### config.mk
export PLATFORM = asap7
export DESIGN_NAME = multicycle_sequencer
export DESIGN_NICKNAME = d
export VERILOG_FILES = /design/src/rtl/seq_pkg.sv /design/src/rtl/seq_timeout_ctr.sv /design/src/rtl/multicycle_sequencer.sv
export SDC_FILE = /design/constraint.sdc
export NUM_CORES = 1
export LEC_CHECK = 0
export ABC_CLOCK_PERIOD_IN_PS = 272
export BUFFER_PORTS_ARGS = -buffer_cell BUFx4_ASAP7_75t_R
export CORE_AREA = 2 2 11.5 11.7
export CORNER = BC
export CTS_BUF_LIST = BUFx16f_ASAP7_75t_R
export CTS_CLUSTER_DIAMETER = 25
export CTS_CLUSTER_SIZE = 16
export DETAILED_ROUTE_END_ITERATION = 10
export DIE_AREA = 0 0 13.5 13.7
export PLACE_DENSITY = 0.88
export SLEW_MARGIN = 20
export SYNTH_ARGS = -nofsm -noshare
export SYNTH_HDL_FRONTEND = slang
export SYNTH_SLANG_ARGS = --single-unit
export TNS_END_PERCENT = 20
### constraint.sdc
# times in ps, capacitances in fF
create_clock -name clock -period 272 [get_ports clock]
set_clock_uncertainty 15 [all_clocks]
set_input_delay 27.2 -clock clock [delete_from_list [all_inputs] [get_ports clock]]
set_output_delay 27.2 -clock clock [all_outputs]
set_load 2 [all_outputs]
### src/rtl/seq_pkg.sv
// Shared definitions for the multicycle sequencer: state encoding and width.
package seq_pkg;

  localparam int STATE_W = 3;

  typedef enum logic [STATE_W-1:0] {
    IDLE = 3'd0,
    ID   = 3'd1,
    EX   = 3'd2,
    MEM  = 3'd3,
    WB   = 3'd4
  } state_e;

endpackage : seq_pkg

### src/rtl/seq_timeout_ctr.sv
// MEM-wait down-counter: loaded with TMO_CYC on MEM entry, expires at zero.
// TMO_CYC = 0 disables expiry entirely.
module seq_timeout_ctr #(
  parameter int unsigned TMO_CYC = 15
) (
  input  logic clock,
  input  logic reset,
  input  logic load_i,
  input  logic en_i,
  output logic expired_o
);

  localparam int unsigned CW = (TMO_CYC > 0) ? $clog2(TMO_CYC + 1) : 1;

  logic [CW-1:0] cnt_q;

  // NOTE: state registers use non-blocking assignments so every flop samples
  // pre-edge values regardless of process ordering.
  always_ff @(posedge clock or posedge reset) begin
    if (reset) begin
      cnt_q <= '0;
    end else if (load_i) begin
      cnt_q <= CW'(TMO_CYC);
    end else if (en_i && (cnt_q != '0)) begin
      cnt_q <= cnt_q - 1'b1;
    end
  end

  assign expired_o = (TMO_CYC != 0) && (cnt_q == '0);

endmodule : seq_timeout_ctr

### src/rtl/multicycle_sequencer.sv
// Multicycle control sequencer: IDLE->ID->EX->(MEM)->WB with registered strobes,
// MEM-ack stall with timeout, and a retired-instruction counter.
module multicycle_sequencer
  import seq_pkg::*;
#(
  parameter int unsigned INSTR_W  = 32,
  parameter int unsigned ALUC_W   = 4,
  parameter bit          SKIP_MEM = 1'b1,
  parameter int unsigned TMO_CYC  = 15,
  parameter int unsigned CNT_W    = 16
) (
  input  logic               clock,
  input  logic               reset,
  input  logic               instr_valid,
  output logic               instr_ready,
  input  logic [INSTR_W-1:0] instrword,
  input  logic               dec_regdst,
  input  logic               dec_alusrc,
  input  logic               dec_memtoreg,
  input  logic               dec_regwrite,
  input  logic               dec_memread,
  input  logic               dec_memwrite,
  input  logic [ALUC_W-1:0]  dec_aluctrl,
  input  logic               mem_ack,
  output logic               regdst,
  output logic               alusrc,
  output logic               memtoreg,
  output logic [ALUC_W-1:0]  aluctrl,
  output logic [INSTR_W-1:0] instr_q,
  output logic               memread_stb,
  output logic               memwrite_stb,
  output logic               regwrite_stb,
  output logic               busy,
  output logic               tmo_err,
  output logic [CNT_W-1:0]   retired
);

  state_e state_q, state_d;

  logic [INSTR_W-1:0] instr_word_q;
  logic               regdst_q, alusrc_q, memtoreg_q;
  logic               regwrite_q, memread_q, memwrite_q;
  logic [ALUC_W-1:0]  aluctrl_q;
  logic               memread_stb_q, memwrite_stb_q, regwrite_stb_q;
  logic               memread_stb_d, memwrite_stb_d, regwrite_stb_d;
  logic               tmo_err_q;
  logic [CNT_W-1:0]   retired_q;

  logic ctr_load, ctr_en, ctr_expired, tmo_set, mem_access;

  assign mem_access = memread_q | memwrite_q;

  seq_timeout_ctr #(.TMO_CYC(TMO_CYC)) u_tmo (
    .clock     (clock),
    .reset     (reset),
    .load_i    (ctr_load),
    .en_i      (ctr_en),
    .expired_o (ctr_expired)
  );

  always_ff @(posedge clock or posedge reset) begin
    if (reset) begin
      state_q <= IDLE;
    end else begin
      state_q <= state_d;
    end
  end

  // NOTE: every always_comb output gets a default first, so no path can
  // leave a signal unassigned and infer a latch.
  always_comb begin
    state_d        = state_q;
    ctr_load       = 1'b0;
    ctr_en         = 1'b0;
    tmo_set        = 1'b0;
    memread_stb_d  = 1'b0;
    memwrite_stb_d = 1'b0;
    regwrite_stb_d = 1'b0;
    unique case (state_q)
      IDLE: if (instr_valid) state_d = ID;
      ID:   state_d = EX;
      EX: begin
        if (mem_access || !SKIP_MEM) begin
          state_d        = MEM;
          ctr_load       = 1'b1;
          memread_stb_d  = memread_q;
          memwrite_stb_d = memwrite_q & ~memread_q;
        end else begin
          state_d        = WB;
          regwrite_stb_d = regwrite_q;
        end
      end
      MEM: begin
        if (!mem_access || mem_ack) begin
          state_d        = WB;
          regwrite_stb_d = regwrite_q;
        end else if (ctr_expired) begin
          state_d = IDLE;
          tmo_set = 1'b1;
        end else begin
          ctr_en = 1'b1;
        end
      end
      WB:      state_d = IDLE;
      default: state_d = IDLE;
    endcase
  end

  // NOTE: every register here, including the instruction latch, is reset so
  // outputs are defined the moment reset asserts, even mid-instruction.
  always_ff @(posedge clock or posedge reset) begin
    if (reset) begin
      instr_word_q   <= '0;
      regdst_q       <= 1'b0;
      alusrc_q       <= 1'b0;
      memtoreg_q     <= 1'b0;
      regwrite_q     <= 1'b0;
      memread_q      <= 1'b0;
      memwrite_q     <= 1'b0;
      aluctrl_q      <= '0;
      memread_stb_q  <= 1'b0;
      memwrite_stb_q <= 1'b0;
      regwrite_stb_q <= 1'b0;
      tmo_err_q      <= 1'b0;
      retired_q      <= '0;
    end else begin
      if (state_q == IDLE && instr_valid) instr_word_q <= instrword;
      // Decoder outputs are only trusted in ID; later changes are ignored.
      if (state_q == ID) begin
        regdst_q   <= dec_regdst;
        alusrc_q   <= dec_alusrc;
        memtoreg_q <= dec_memtoreg;
        regwrite_q <= dec_regwrite;
        memread_q  <= dec_memread;
        memwrite_q <= dec_memwrite;
        aluctrl_q  <= dec_aluctrl;
      end
      memread_stb_q  <= memread_stb_d;
      memwrite_stb_q <= memwrite_stb_d;
      regwrite_stb_q <= regwrite_stb_d;
      if (tmo_set) tmo_err_q <= 1'b1;
      if (state_q == WB) retired_q <= retired_q + 1'b1;
    end
  end

  assign instr_ready  = (state_q == IDLE);
  assign busy         = (state_q != IDLE);
  assign instr_q      = instr_word_q;
  assign regdst       = regdst_q;
  assign alusrc       = alusrc_q;
  assign memtoreg     = memtoreg_q;
  assign aluctrl      = aluctrl_q;
  assign memread_stb  = memread_stb_q;
  assign memwrite_stb = memwrite_stb_q;
  assign regwrite_stb = regwrite_stb_q;
  assign tmo_err      = tmo_err_q;
  assign retired      = retired_q;

endmodule : multicycle_sequencer
# Yosys cells after proc, flatten, opt, wreduce, memory -nomap -nowiden
# Index checks and enable logic that the tools add are counted.
dict set report totals {
  output_inout_bits 61
  ff_bits 69
  input_bits 46
  word_cells 58
}
dict set report classes {
  muxes 22
  n_reduce_logical 10
  n_eq_ne 6
  bitwise 3
  add_sub_neg 2
}
# cell count
set ops {}
lappend ops {{$add 16x1->16 const B} 1}
lappend ops {{$mux 1} 14}
lappend ops {{$mux 3} 4}
lappend ops {{$pmux 3 s4} 1}
lappend ops {{$mux 4} 2}
lappend ops {{$eq 3x2->1 const B} 2}
lappend ops {{$logic_not 4->1} 1}
lappend ops {{$reduce_bool 4->1} 1}
lappend ops {{$sub 4x1->4 const B} 1}
lappend ops {{$eq 3x1->1 const B} 1}
lappend ops {{$eq 3x3->1 const B} 1}
lappend ops {{$logic_not 3->1} 1}
lappend ops {{$ne 3x3->1 const B} 1}
lappend ops {{$reduce_bool 3->1} 1}
lappend ops {{$logic_and 1x1->1} 2}
lappend ops {{$ne 2x2->1 const B} 1}
lappend ops {{$pmux 1 s2} 1}
lappend ops {{$reduce_and 2->1} 1}
lappend ops {{$reduce_bool 2->1} 1}
lappend ops {{$and 1x1->1} 1}
lappend ops {{$logic_not 1->1} 1}
lappend ops {{$logic_or 1x1->1} 1}
lappend ops {{$not 1->1} 1}
lappend ops {{$or 1x1->1} 1}

# Depth between registers and ports, before layout
# Gate-level depths: netlist of run 1.
dict set report logic_depth {
  depth_word 8
  ltp_mapped 6
  mapped_depth_nobuf 4
}

# By module
# Synthesis of run 1 repeated with hierarchy kept, for this count alone.
dict set report unflattened {
  cells_unflattened 315
  area_unflattened_um2 46.758
}
# mod instances cells_per_inst area_per_inst_um2 seq_area_each_um2
set by_module_without_submodules {}
lappend by_module_without_submodules {multicycle_sequencer 1 293 43.609 24.640}
lappend by_module_without_submodules {seq_timeout_ctr 1 22 3.149 1.516}

# Least setup slack after synthesis of run 1
# No wires, ideal clock.
dict set report synth_path {
  path_type {flip-flop to flip-flop}
  start {register retired_q[4], in the netlist retired[4]}
  end {register retired_q[14], in the netlist retired[14]}
  t_required_ps 242.3
  synth_period_minus_slack_ps 198.8
  path_buffers 0
  path_slack_ps 73.2
  setup_time_ps 14.7
  stages_incl_launch_ff 5
  arrival_ps 169.1
  cell_sequence {DFFASRHQNx1 OR3x1 OR3x1 OR5x1 XNOR2x2}
}
dict set report synth_via {
  elab_chain_len 1
}
# element line
set synth_lines {}
lappend synth_lines {{start: declaration} multicycle_sequencer.sv:47} ;# logic [CNT_W-1:0] retired_q;
lappend synth_lines {{start signal: assignment} multicycle_sequencer.sv:142} ;# if (state_q == WB) retired_q <= retired_q + 1'b1;
lappend synth_lines {{$add 16x1->16} multicycle_sequencer.sv:142}
# Every way passes these cells.
# A chain may end at the register's enable or synchronous reset.

# Worst setup path in the final report of run 1
dict set report layout_path {
  start {register state_q[0]}
  end {output instr_ready}
}
dict set report layout_via {
  elab_chain_len 1
}
# element line
set layout_lines {}
lappend layout_lines {{start: declaration} multicycle_sequencer.sv:38} ;# state_e state_q, state_d;
lappend layout_lines {{start signal: assignment} multicycle_sequencer.sv:65} ;# state_q <= state_d;
lappend layout_lines {{$logic_not 3->1} multicycle_sequencer.sv:146} ;# assign instr_ready = (state_q == IDLE);
lappend layout_lines {{end: declaration} multicycle_sequencer.sv:15} ;# output logic instr_ready,
# Every way passes these cells.

==> results of run 1 <==
-- cell usage after synthesis --
master,instances,share of area
NAND2x1,14,0.026
AND3x1,7,0.013
AOI21x1,1,0.0025
AND5x1,1,0.0025
OR4x1,6,0.013
AND2x2,6,0.011
OR2x2,2,0.0038
BUFx2,13,0.021
XNOR2x1,5,0.019
TIEHIx1,1,0.00095
XNOR2x2,9,0.031
BUFx6f,2,0.0063
AND4x1,2,0.0044
NAND2x2,1,0.0032
OR3x1,12,0.023
AO21x1,36,0.068
INVx1,71,0.067
DFFASRHQNx1,69,0.57
OAI21x1,6,0.015
OA21x2,42,0.093
OR5x1,3,0.0076
NOR2x1,1,0.0019
-- per-layer routing --
layer | vias up | global-route usage
M1 | 1334 | -
M2 | 1850 | 0.1355
M3 | 250 | 0.1505
M4 | 77 | 0.03231
M5 | 0 | 0.03529
M6 | 0 | 0
M7 | - | 0
-- state kept, by name (all words and copies together), names as in the netlist --
register	count
memtoreg	1
aluctrl	4
regwrite_stb	1
regdst	1
alusrc	1
regwrite_q	1
memread_stb	1
tmo_err	1
memwrite_stb	1
memread_q	1
retired	16
instr_q	32
memwrite_q	1
u_tmo.cnt_q	4
state_q	3
-- worst reg2reg max path, stage by stage (launching register included) --
cell,delay [ps]
DFFASRHQNx1,60
NAND2x2,12
OR5x1,64
OR5x1,43
XNOR2x2,22
-- through the flow --
stage	std cells	area, um2
CTS	601	67.58
finish	601	67.58
floorplan	378	49.19
detailed placement	544	61.32
global route	601	67.58
global placement	544	61.32
-- where the power goes --
group	internal [mW]	leakage (nW)	switching, mW	total (mW)
logic	0.540	23.7	0.426	0.967
clock network	0.305	3.08	0.161	0.466
registers	0.575	8.06	0.0877	0.662
-- worst max path at each step --
stage                                   end  slack, ps  cells past startpoint
floorplan           retired[14]$_DFFE_PP0P_         73                      4
global placement    retired[14]$_DFFE_PP0P_         49                      4
detailed placement  retired[14]$_DFFE_PP0P_         46                      4
CTS                             instr_ready         26                      3
global route                    instr_ready         21                      3
finish                          instr_ready         28                      3
-- repair_timing --
item | 4_1_cts | 5_1_grt
resized for setup | 0 | 0
hold buffers | 42 | 0
hold endpoints to repair | 42 | 0
-- cell type report --
class	count	share of cell area
sequential	69	0.3871
clock buffer	9	0.04272
multi-input combinational	154	0.2319
tap	70	0.03020
tie	69	0.04466
clock inverter	6	0.004531
timing repair buffer	153	0.2127
inverter	71	0.04617
-- cell families after synthesis --
family | share of synthesized area
flip-flops | 0.5659
AO/OA/AOI/OAI | 0.1785
other | 0.0009464
buffers and inverters | 0.09401
AND/OR/NAND/NOR | 0.1104
XOR/XNOR | 0.05016
==> impl_results.md, run 1 <==
* Status: finished clean
* Final core utilization at 0.7611
* Die width at 13.50 um
* Worst-Skew Late Latency at 37 ps
* Multi-input logic area at 15.67 um2
* RSZ-0062 raised after global routing: false
* P&R area growth vs syn at 46.21%
* Antenna-violating nets left at 0
* Slew at the pin closest to its max-slew limit at 112.1 ps
* Final RePlAce weighted congestion at 0.5374
* H-Tree Depth at 3
* Crit path kind: register to output pin
* Sink Count at 69
* Minimum clock period at 244.4 ps
* WP buf/inv at 2
* Die area at 185.0 um2
* Via count at 3511
* PD cells at 31000 nW/um2
* Fillers at 423
* Total leakage power at 34.83 nW
* Site Rows at 35
* Clock root buffer: BUFx16f
* Crit start category: register
* Final hold slack at 1.918 ps
* Total GRT Usage at 0.07232
* Hold WC Path Type: primary input to async pin
* Max_cap viols at 0
* Share of post-route cells with drive strength above 1 at 0.4256
* Max frequency at 4091 MHz
* Final setup fails at 0
* Final Hold Vio Count at 0
* Final Worst Setup Slack at 27.57 ps
* Die height at 13.70 um
* DR WL M4 at 129 um
* Worst-path cell chain: AND3x1 > BUFx3 > BUFx4
* Number of library cell types mapped by synthesis at 22
* Synth Warn # at 1
* DPL Wire Length at 802.1 um
* Pin count of the biggest net entering global routing at 38
* DR iter-0 viols at 138
* CTS clk-pin slew, worst paths at 8 ps
* Starting Density at 0.5205
* Worst r2r dst: retired[14]$_DFFE_PP0P_
* Slew headroom at 0.6498
* Delay-heaviest family, CP: flip-flops
* Yosys reg bits at 69
* Crit path DAT at 202 ps
* Syn Inst Count at 310
* Drt wl/cell at 1.794 um
* Max-slew violations at 0
* GRT overflow at 0
* Critical Path Fanout Max at 12
* Routed length on M2 at 326 um
* Max layer used: M5
* CTS Buffer Depth at 2
* DR pass1 iterations at 3
* Crit-path max cell delay at 60 ps
* Power, Total at 2.095 mW
* Endpoint class of the critical path: output pin
* Core area at 88.79 um2
* CTS Buf Count at 9
* I/O Pins at 107
* M3 WL at 552 um
* N_diodes at 0
* Commonest non-fill, non-tap cells in the layout: 106 x BUFx4, 73 x INVx1, 69 x DFFASRHQNx1, 69 x TIEHIx1
* Average size of a mapped cell at 0.1491 um2
* CP Data Required Time at 230 ps
* Slowest CP cell: DFFASRHQNx1
* Worst r2r src: state_q[0]$_DFFE_PP0P_
* Reg2reg path depth at 4
* Final net count at 573
* Final Cycle Share at 0.8987
* Drt drc at 0
* DRT Wirelength at 1078 um
* TritonCTS clock tree: done
* Reg area at 26.16 um2
* Setup WS pre-CTS at 45.52 ps
* I/O Buffers at 106
* Vias in the first global route at 3464
* Peak supply drop at 8.114 mV
* Post-CTS Setup Bufs at 0
* Sequential area share after synthesis at 0.5659
* Vias per inst at 5.842
* Mapped Area at 46.22 um2
* Commonest non-fill, non-tap cell in the layout: BUFx4
* Minimum setup slack among reg-to-reg paths at 40 ps
* Origin of the worst setup path: state_q[0]$_DFFE_PP0P_
* Final setup TNS at 0 ps
* Global-route wire length before repair at 1747 um
(Power assumes the default switching activity.)
==> run 2: changes to the inputs <==
PLACE_DENSITY = 0.89   (was 0.88)
SYNTH_HIERARCHICAL = 1   (was not set)
SYNTH_MINIMUM_KEEP_SIZE = 0   (was not set)
==> impl_results.md, run 2 <==
* Status: finished clean (unchanged)
* Final hold slack at 6.199 ps (was 1.918 ps)
* Pin count of the biggest net entering global routing at 36 (was 38)
* Primary FF master, synth: DFFASRHQNx1 (unchanged)
* Crit-path max cell delay at 65 ps (was 60 ps)
* Fillers at 422 (was 423)
* GRT overflow at 0 (unchanged)
* Final setup TNS at 0 ps (unchanged)
* Slew at the pin closest to its max-slew limit at 114.7 ps (was 112.1 ps)
* Minimum setup slack among reg-to-reg paths at 50 ps (was 40 ps)
* M3 WL at 549 um (was 552 um)
* Worst r2r dst: u_tmo/cnt_q[2]$_DFFE_PP0P_ (was retired[14]$_DFFE_PP0P_)
* Routed length on M2 at 363 um (was 326 um)
* DRT Wirelength at 1102 um (was 1078 um)
* Sink Count at 69 (unchanged)
* Worst-path cell chain: AND3x1 > BUFx3 > BUFx4 (unchanged)
* Origin of the worst setup path: state_q[0]$_DFFE_PP0P_ (unchanged)
* Crit path DAT at 202 ps (about the same)
* Die height at 13.70 um (unchanged)
* Final setup fails at 0 (unchanged)
* Final RePlAce weighted congestion at 0.5307 (was 0.5374)
* Commonest non-fill, non-tap cell in the layout: BUFx4 (unchanged)
* Die area at 185.0 um2 (unchanged)
* Peak supply drop at 9.162 mV (was 8.114 mV)
* I/O Buffers at 106 (unchanged)
* Die width at 13.50 um (unchanged)
* DR WL M4 at 126 um (was 129 um)
* Critical Path Sink: instr_ready (unchanged)
* Core area at 88.79 um2 (unchanged)
* Commonest non-fill, non-tap cells in the layout: 106 x BUFx4, 73 x INVx1, 69 x DFFASRHQNx1, 69 x TIEHIx1, 43 x OA21x2 (was 106 x BUFx4, 73 x INVx1, 69 x DFFASRHQNx1, 69 x TIEHIx1)
* Hold WC Path Type: primary input to register (was primary input to async pin)
* CTS Buffer Depth at 2 (unchanged)
* Slew headroom at 0.6417 (was 0.6498)
* Antenna-violating nets left at 0 (unchanged)
* Average size of a mapped cell at 0.1484 um2 (was 0.1491 um2)
* Reg2reg path depth at 7 (was 4)
* CTS clk-pin slew, worst paths at 8 ps (about the same)
* Final net count at 567 (was 573)
* CTS Buf Count at 9 (unchanged)
* CP Data Required Time at 230 ps (about the same)
* Slowest CP cell: DFFASRHQNx1 (unchanged)
* Site Rows at 35 (unchanged)
* Endpoint class of the critical path: output pin (unchanged)
* Area share of the largest cell type after synthesis at 0.5594 (was 0.5659)
* Total leakage power at 35.51 nW (was 34.83 nW)
* Most common cell in the netlist: INVx1 (unchanged)
* TritonCTS clock tree: done (unchanged)
* DPL Wire Length at 815.5 um (was 802.1 um)
* H-Tree Depth at 3 (unchanged)
* Cts repair resizes at 0 (unchanged)
* Crit start category: register (unchanged)
* Synth top area cells: DFFASRHQNx1 56%, OA21x2 9.4%, INVx1 6.8% (was DFFASRHQNx1 57%, OA21x2 9.3%, AO21x1 6.8%)
* DR iter-0 viols at 87 (was 138)
* Crit path kind: register to output pin (unchanged)
* Synth area leader: DFFASRHQNx1 (unchanged)
* N_diodes at 0 (unchanged)
* Worst-Skew Late Latency at 36 ps (was 37 ps)
* Final Cycle Share at 0.8994 (was 0.8987)
* DR pass1 iterations at 4 (was 3)
* Worst r2r src: state_q[1]$_DFFE_PP0P_ (was state_q[0]$_DFFE_PP0P_)
* Max FFs per register at 32 (unchanged)
* Vias per inst at 5.983 (was 5.842)
* Max_cap viols at 0 (unchanged)
* Syn Inst Count at 315 (was 310)
* P&R area growth vs syn at 44.03% (was 46.21%)
* PD cells at 30630 nW/um2 (was 31000 nW/um2)
* Starting Density at 0.5266 (was 0.5205)
* Minimum clock period at 244.6 ps (was 244.4 ps)
* Via count at 3554 (was 3511)
* Sequential area share after synthesis at 0.5594 (was 0.5659)
* Max frequency at 4087 MHz (was 4091 MHz)
* Vias in the first global route at 3422 (was 3464)
* Synth async-reset ratio at 1.000 (unchanged)
* Final Hold Vio Count at 0 (unchanged)
* # hold bufs at CTS at 34 (was 42)
* Synth Warn # at 33 (was 1)
* Total GRT Usage at 0.07194 (was 0.07232)
* RSZ-0062 raised after global routing: false (unchanged)
* Share of post-route cells with drive strength above 1 at 0.4523 (was 0.4256)
* Critical Path Fanout Max at 35 (was 12)
* Drt drc at 0 (unchanged)
* Global-route wire length before repair at 1736 um (was 1747 um)
* Max-slew violations at 0 (unchanged)
* Post-CTS Setup Bufs at 0 (unchanged)
* Drt wl/cell at 1.855 um (was 1.794 um)
* Mapped Area at 46.76 um2 (was 46.22 um2)
* Synth cell count leaders: 73 x INVx1, 69 x DFFASRHQNx1, 43 x OA21x2 (was 71 x INVx1, 69 x DFFASRHQNx1, 42 x OA21x2)
* Number of library cell types mapped by synthesis at 27 (was 22)
* I/O Pins at 107 (unchanged)
* Yosys reg bits at 69 (unchanged)
* Clock root buffer: BUFx16f (unchanged)
[run 2: cell families (layout without fill, tap and decap cells)]
family,Yosys count,in the layout,synth area share
AOI/OAI and AO/OA,83,83,0.1718
xor gates and xnor gates,14,14,0.04958
buffers and inverters,88,230,0.09479
DFF,69,69,0.5594
other,2,69,0.001871
and+or+nand+nor,59,59,0.1225
[run 2: how the worst min path moves through the flow]
stage / end / start / slack [ps] / cells past startpoint
after floorplan: u_tmo/cnt_q[0]$_DFFE_PP0P_ / reset / 7 / 1
after global placement: retired[15]$_DFFE_PP0P_ / retired[15]$_DFFE_PP0P_ / 27 / 2
after detailed placement: retired[15]$_DFFE_PP0P_ / retired[15]$_DFFE_PP0P_ / 27 / 2
after CTS: memtoreg$_DFFE_PP0P_ / dec_memtoreg / 6 / 3
after global routing: aluctrl[0]$_DFFE_PP0P_ / dec_aluctrl[0] / 6 / 3
final: memtoreg$_DFFE_PP0P_ / dec_memtoreg / 6 / 3
[run 2: cell type report]
type | instances | area (um2) | area share
Sequential cell | 69 | 26.16 | 0.3884
Multi-Input combinational cell | 156 | 16.08 | 0.2388
Timing Repair Buffer | 143 | 13.68 | 0.2031
Inverter | 73 | 3.208 | 0.04763
Tie cell | 69 | 3.018 | 0.04481
Clock buffer | 9 | 2.887 | 0.04287
Tap cell | 70 | 2.041 | 0.03031
Clock inverter | 5 | 0.2770 | 0.004113
[run 2: power by group]
group	switching (mW)	internal [mW]	total, mW
clock network	0.160	0.304	0.465
logic	0.417	0.533	0.950
registers	0.0757	0.572	0.648
[run 2: critical path, delay by kind of cell, from the launching register on]
kind	cells	cell delay [ps]
buf+inv	2	68
flops	1	65
simple gates	1	28
[run 2: metrics by stage]
step / total power [mW] / instances / utilization / setup slack, ps / cell area [um2]
after floorplan: 1.290 / 382 / - / 59.74 / 49.69
after global placement: 1.576 / 546 / 0.6949 / 55.67 / 61.70
after detailed placement: 1.590 / 546 / 0.6949 / 51.28 / 61.70
after CTS: 2.071 / 594 / 0.7585 / 27.59 / 67.35
after global routing: 2.129 / 594 / 0.7585 / 20.87 / 67.35
final: 2.063 / 594 / 0.7585 / 27.35 / 67.35
[run 2: metal layers]
| metal | part of all wire | GRT usage | up-vias |
|---|---|---|---|
| M1 | - | - | 1325 |
| M6 | 0 | 0 | 0 |
| M4 | 0.11 | 0.03296 | 69 |
| M7 | 0 | 0 | - |
| M2 | 0.33 | 0.1446 | 1913 |
| M3 | 0.50 | 0.1451 | 247 |
| M5 | 0.056 | 0.02995 | 0 |
==> run 3: changes to the inputs <==
BUFFER_PORTS_ARGS = -buffer_cell BUFx3_ASAP7_75t_R   (was -buffer_cell BUFx4_ASAP7_75t_R)
==> impl_results.md, run 3 (synthesis results as in run 2) <==
* P&R area growth vs syn at 41.81% (was 44.03%)
* Worst-path cell chain: AND3x1 > BUFx3 > INVx1 > BUFx3 (was AND3x1 > BUFx3 > BUFx4)
* Vias in the first global route at 3480 (was 3422)
* Hold WC Path Type: primary input to register (unchanged)
* Total GRT Usage at 0.07300 (was 0.07194)
* CP Data Required Time at 230 ps (about the same)
* Final core utilization at 0.7468 (was 0.7585)
* Crit start category: register (unchanged)
* Drt wl/cell at 1.857 um (was 1.855 um)
* Commonest non-fill, non-tap cells in the layout: 110 x BUFx3, 75 x INVx1, 69 x DFFASRHQNx1, 69 x TIEHIx1, 43 x OA21x2 (was 106 x BUFx4, 73 x INVx1, 69 x DFFASRHQNx1, 69 x TIEHIx1, 43 x OA21x2)
* Site Rows at 35 (unchanged)
* Core area at 88.79 um2 (unchanged)
* TritonCTS clock tree: done (unchanged)
* Fillers at 407 (was 422)
* Final Cycle Share at 0.8274 (was 0.8994)
* Placed Area at 60.27 um2 (was 61.70 um2)
* I/O Buffers at 106 (unchanged)
* GRT overflow at 0 (unchanged)
* WP buf/inv at 3 (was 2)
* Delay-heaviest family, CP: flip-flops (was buffers and inverters)
* Die area at 185.0 um2 (unchanged)
* Via count at 3595 (was 3554)
* Final RePlAce weighted congestion at 0.5360 (was 0.5307)
* DR iter-0 viols at 115 (was 87)
* CTS Buffer Depth at 2 (unchanged)
* Endpoint class of the critical path: output pin (unchanged)
* Reg2reg path depth at 7 (unchanged)
* Slew at the pin closest to its max-slew limit at 69.44 ps (was 114.7 ps)
* Critical Path Fanout Max at 19 (was 35)
* # hold bufs at CTS at 39 (was 34)
* Final hold slack at 0.5566 ps (was 6.199 ps)
* CTS clk-pin slew, worst paths at 10 ps (was 8 ps)
* Multi-input logic area at 16.08 um2 (unchanged)
* RSZ-0062 raised after global routing: false (unchanged)
* Max_cap viols at 0 (unchanged)
* Minimum clock period at 225.0 ps (was 244.6 ps)
* Peak supply drop at 10.21 mV (was 9.162 mV)
* Final setup fails at 0 (unchanged)
* DPL Wire Length at 826 um (was 815.5 um)
* Max FFs per register at 32 (unchanged)
* Worst-Skew Late Latency at 36 ps (about the same)
* Worst r2r dst: u_tmo/cnt_q[2]$_DFFE_PP0P_ (unchanged)
* DR pass1 iterations at 3 (was 4)
* Vias per inst at 5.972 (was 5.983)
* Final setup TNS at 0 ps (unchanged)
* Global-route wire length before repair at 1754 um (was 1736 um)
* Cell Count, Final, Fillers Out at 602 (was 594)
* Antenna-violating nets left at 0 (unchanged)
* CTS Buf Count at 9 (unchanged)
* Clock root buffer: BUFx16f (unchanged)
* Slew headroom at 0.7830 (was 0.6417)
* Total leakage power at 34.57 nW (was 35.51 nW)
* Share of post-route cells with drive strength above 1 at 0.4568 (was 0.4523)
* Die height at 13.70 um (unchanged)
* Hold path depth at 3 (unchanged)
* Sink Count at 69 (unchanged)
* Cts repair resizes at 0 (unchanged)
* Worst r2r src: state_q[1]$_DFFE_PP0P_ (unchanged)
* Drt drc at 0 (unchanged)
* Max-slew violations at 0 (unchanged)
* Pin count of the biggest net entering global routing at 46 (was 36)
* PD cells at 30720 nW/um2 (was 30630 nW/um2)
* Slowest CP cell: DFFASRHQNx1 (unchanged)
* HP Start: instrword[12] (was dec_memtoreg)
* Crit-path most repeated cell: BUFx3
* Starting Density at 0.5266 (unchanged)
* Commonest non-fill, non-tap cell in the layout: BUFx3 (was BUFx4)
* Crit path kind: register to output pin (unchanged)
* Crit-path max cell delay at 66 ps (was 65 ps)
* Max frequency at 4443 MHz (was 4087 MHz)
* DRT Wirelength at 1118 um (was 1102 um)
* I/O Pins at 107 (unchanged)
* Reg area at 26.16 um2 (unchanged)
* Layout Cell Area excl Fill at 66.31 um2 (was 67.35 um2)
* Final net count at 574 (was 567)
* Final Hold Vio Count at 0 (unchanged)
* Placed cells at 548 (was 546)
* Die width at 13.50 um (unchanged)
* Minimum setup slack among reg-to-reg paths at 50 ps (about the same)
* H-Tree Depth at 3 (unchanged)
* Hold worst-path end: instr_q[12]$_DFFE_PP0P_ (was memtoreg$_DFFE_PP0P_)
* Crit path DAT at 183 ps (was 202 ps)
* N_diodes at 0 (unchanged)
* Post-CTS Setup Bufs at 0 (unchanged)
* Status: finished clean (unchanged)
[run 3: cell count changes in the layout (fill, tap and decap cells not counted), sizes merged]
cell,before,now
BUF,152,159
INV,78,79
[run 3: how the worst max path moves through the flow]
stage,start,end,slack [ps],depth (start not counted)
final,state_q[0]$_DFFE_PP0P_,busy,47,4
after global routing,state_q[0]$_DFFE_PP0P_,busy,41,4
after CTS,state_q[0]$_DFFE_PP0P_,busy,46,4
after detailed placement,state_q[1]$_DFFE_PP0P_,u_tmo/cnt_q[2]$_DFFE_PP0P_,53,7
after global placement,state_q[1]$_DFFE_PP0P_,u_tmo/cnt_q[2]$_DFFE_PP0P_,56,7
after floorplan,state_q[1]$_DFFE_PP0P_,u_tmo/cnt_q[2]$_DFFE_PP0P_,60,7
[run 3: worst register-to-register path, stage delays in order (launching register included)]
cell and delay (ps):
DFFASRHQNx1 51, INVx1 16, AND2x2 23, AND4x1 26
AND2x2 23, AND3x4 24, AND3x1 18, OR3x2 12
[run 3: cell type report]
| cell class | instances | area share |
|---|---|---|
| Sequential cell | 69 | 0.3945 |
| Timing Repair Buffer | 150 | 0.1902 |
| Clock buffer | 9 | 0.04354 |
| Inverter | 73 | 0.04837 |
| Tap cell | 70 | 0.03078 |
| Multi-Input combinational cell | 156 | 0.2425 |
| Clock inverter | 6 | 0.004617 |
| Tie cell | 69 | 0.04551 |
[run 3: where the power goes]
| part | total (mW) | switching [mW] | leakage, nW | internal, mW |
|---|---|---|---|---|
| clock | 0.467 | 0.162 | 3.08 | 0.305 |
| combinational | 0.922 | 0.423 | 23.4 | 0.499 |
| sequential | 0.647 | 0.0756 | 8.05 | 0.572 |
| total | 2.04 | 0.661 | 34.6 | 1.38 |
[run 3: through the flow]
step | total power, mW | setup slack, ps
floorplan | 1.290 | 59.74
detailed placement | 1.562 | 52.73
global route | 2.101 | 41.40
global placement | 1.544 | 55.61
finish | 2.037 | 46.95
CTS | 2.043 | 46.03
[run 3: metal layers]
layer	global-route usage	vias to the layer above	routed length, um
M1	-	1339	-
M4	0.03791	67	129
M7	0	-	0
M2	0.1439	1939	373
M3	0.1481	250	556
M6	0	0	0
M5	0.02781	0	60
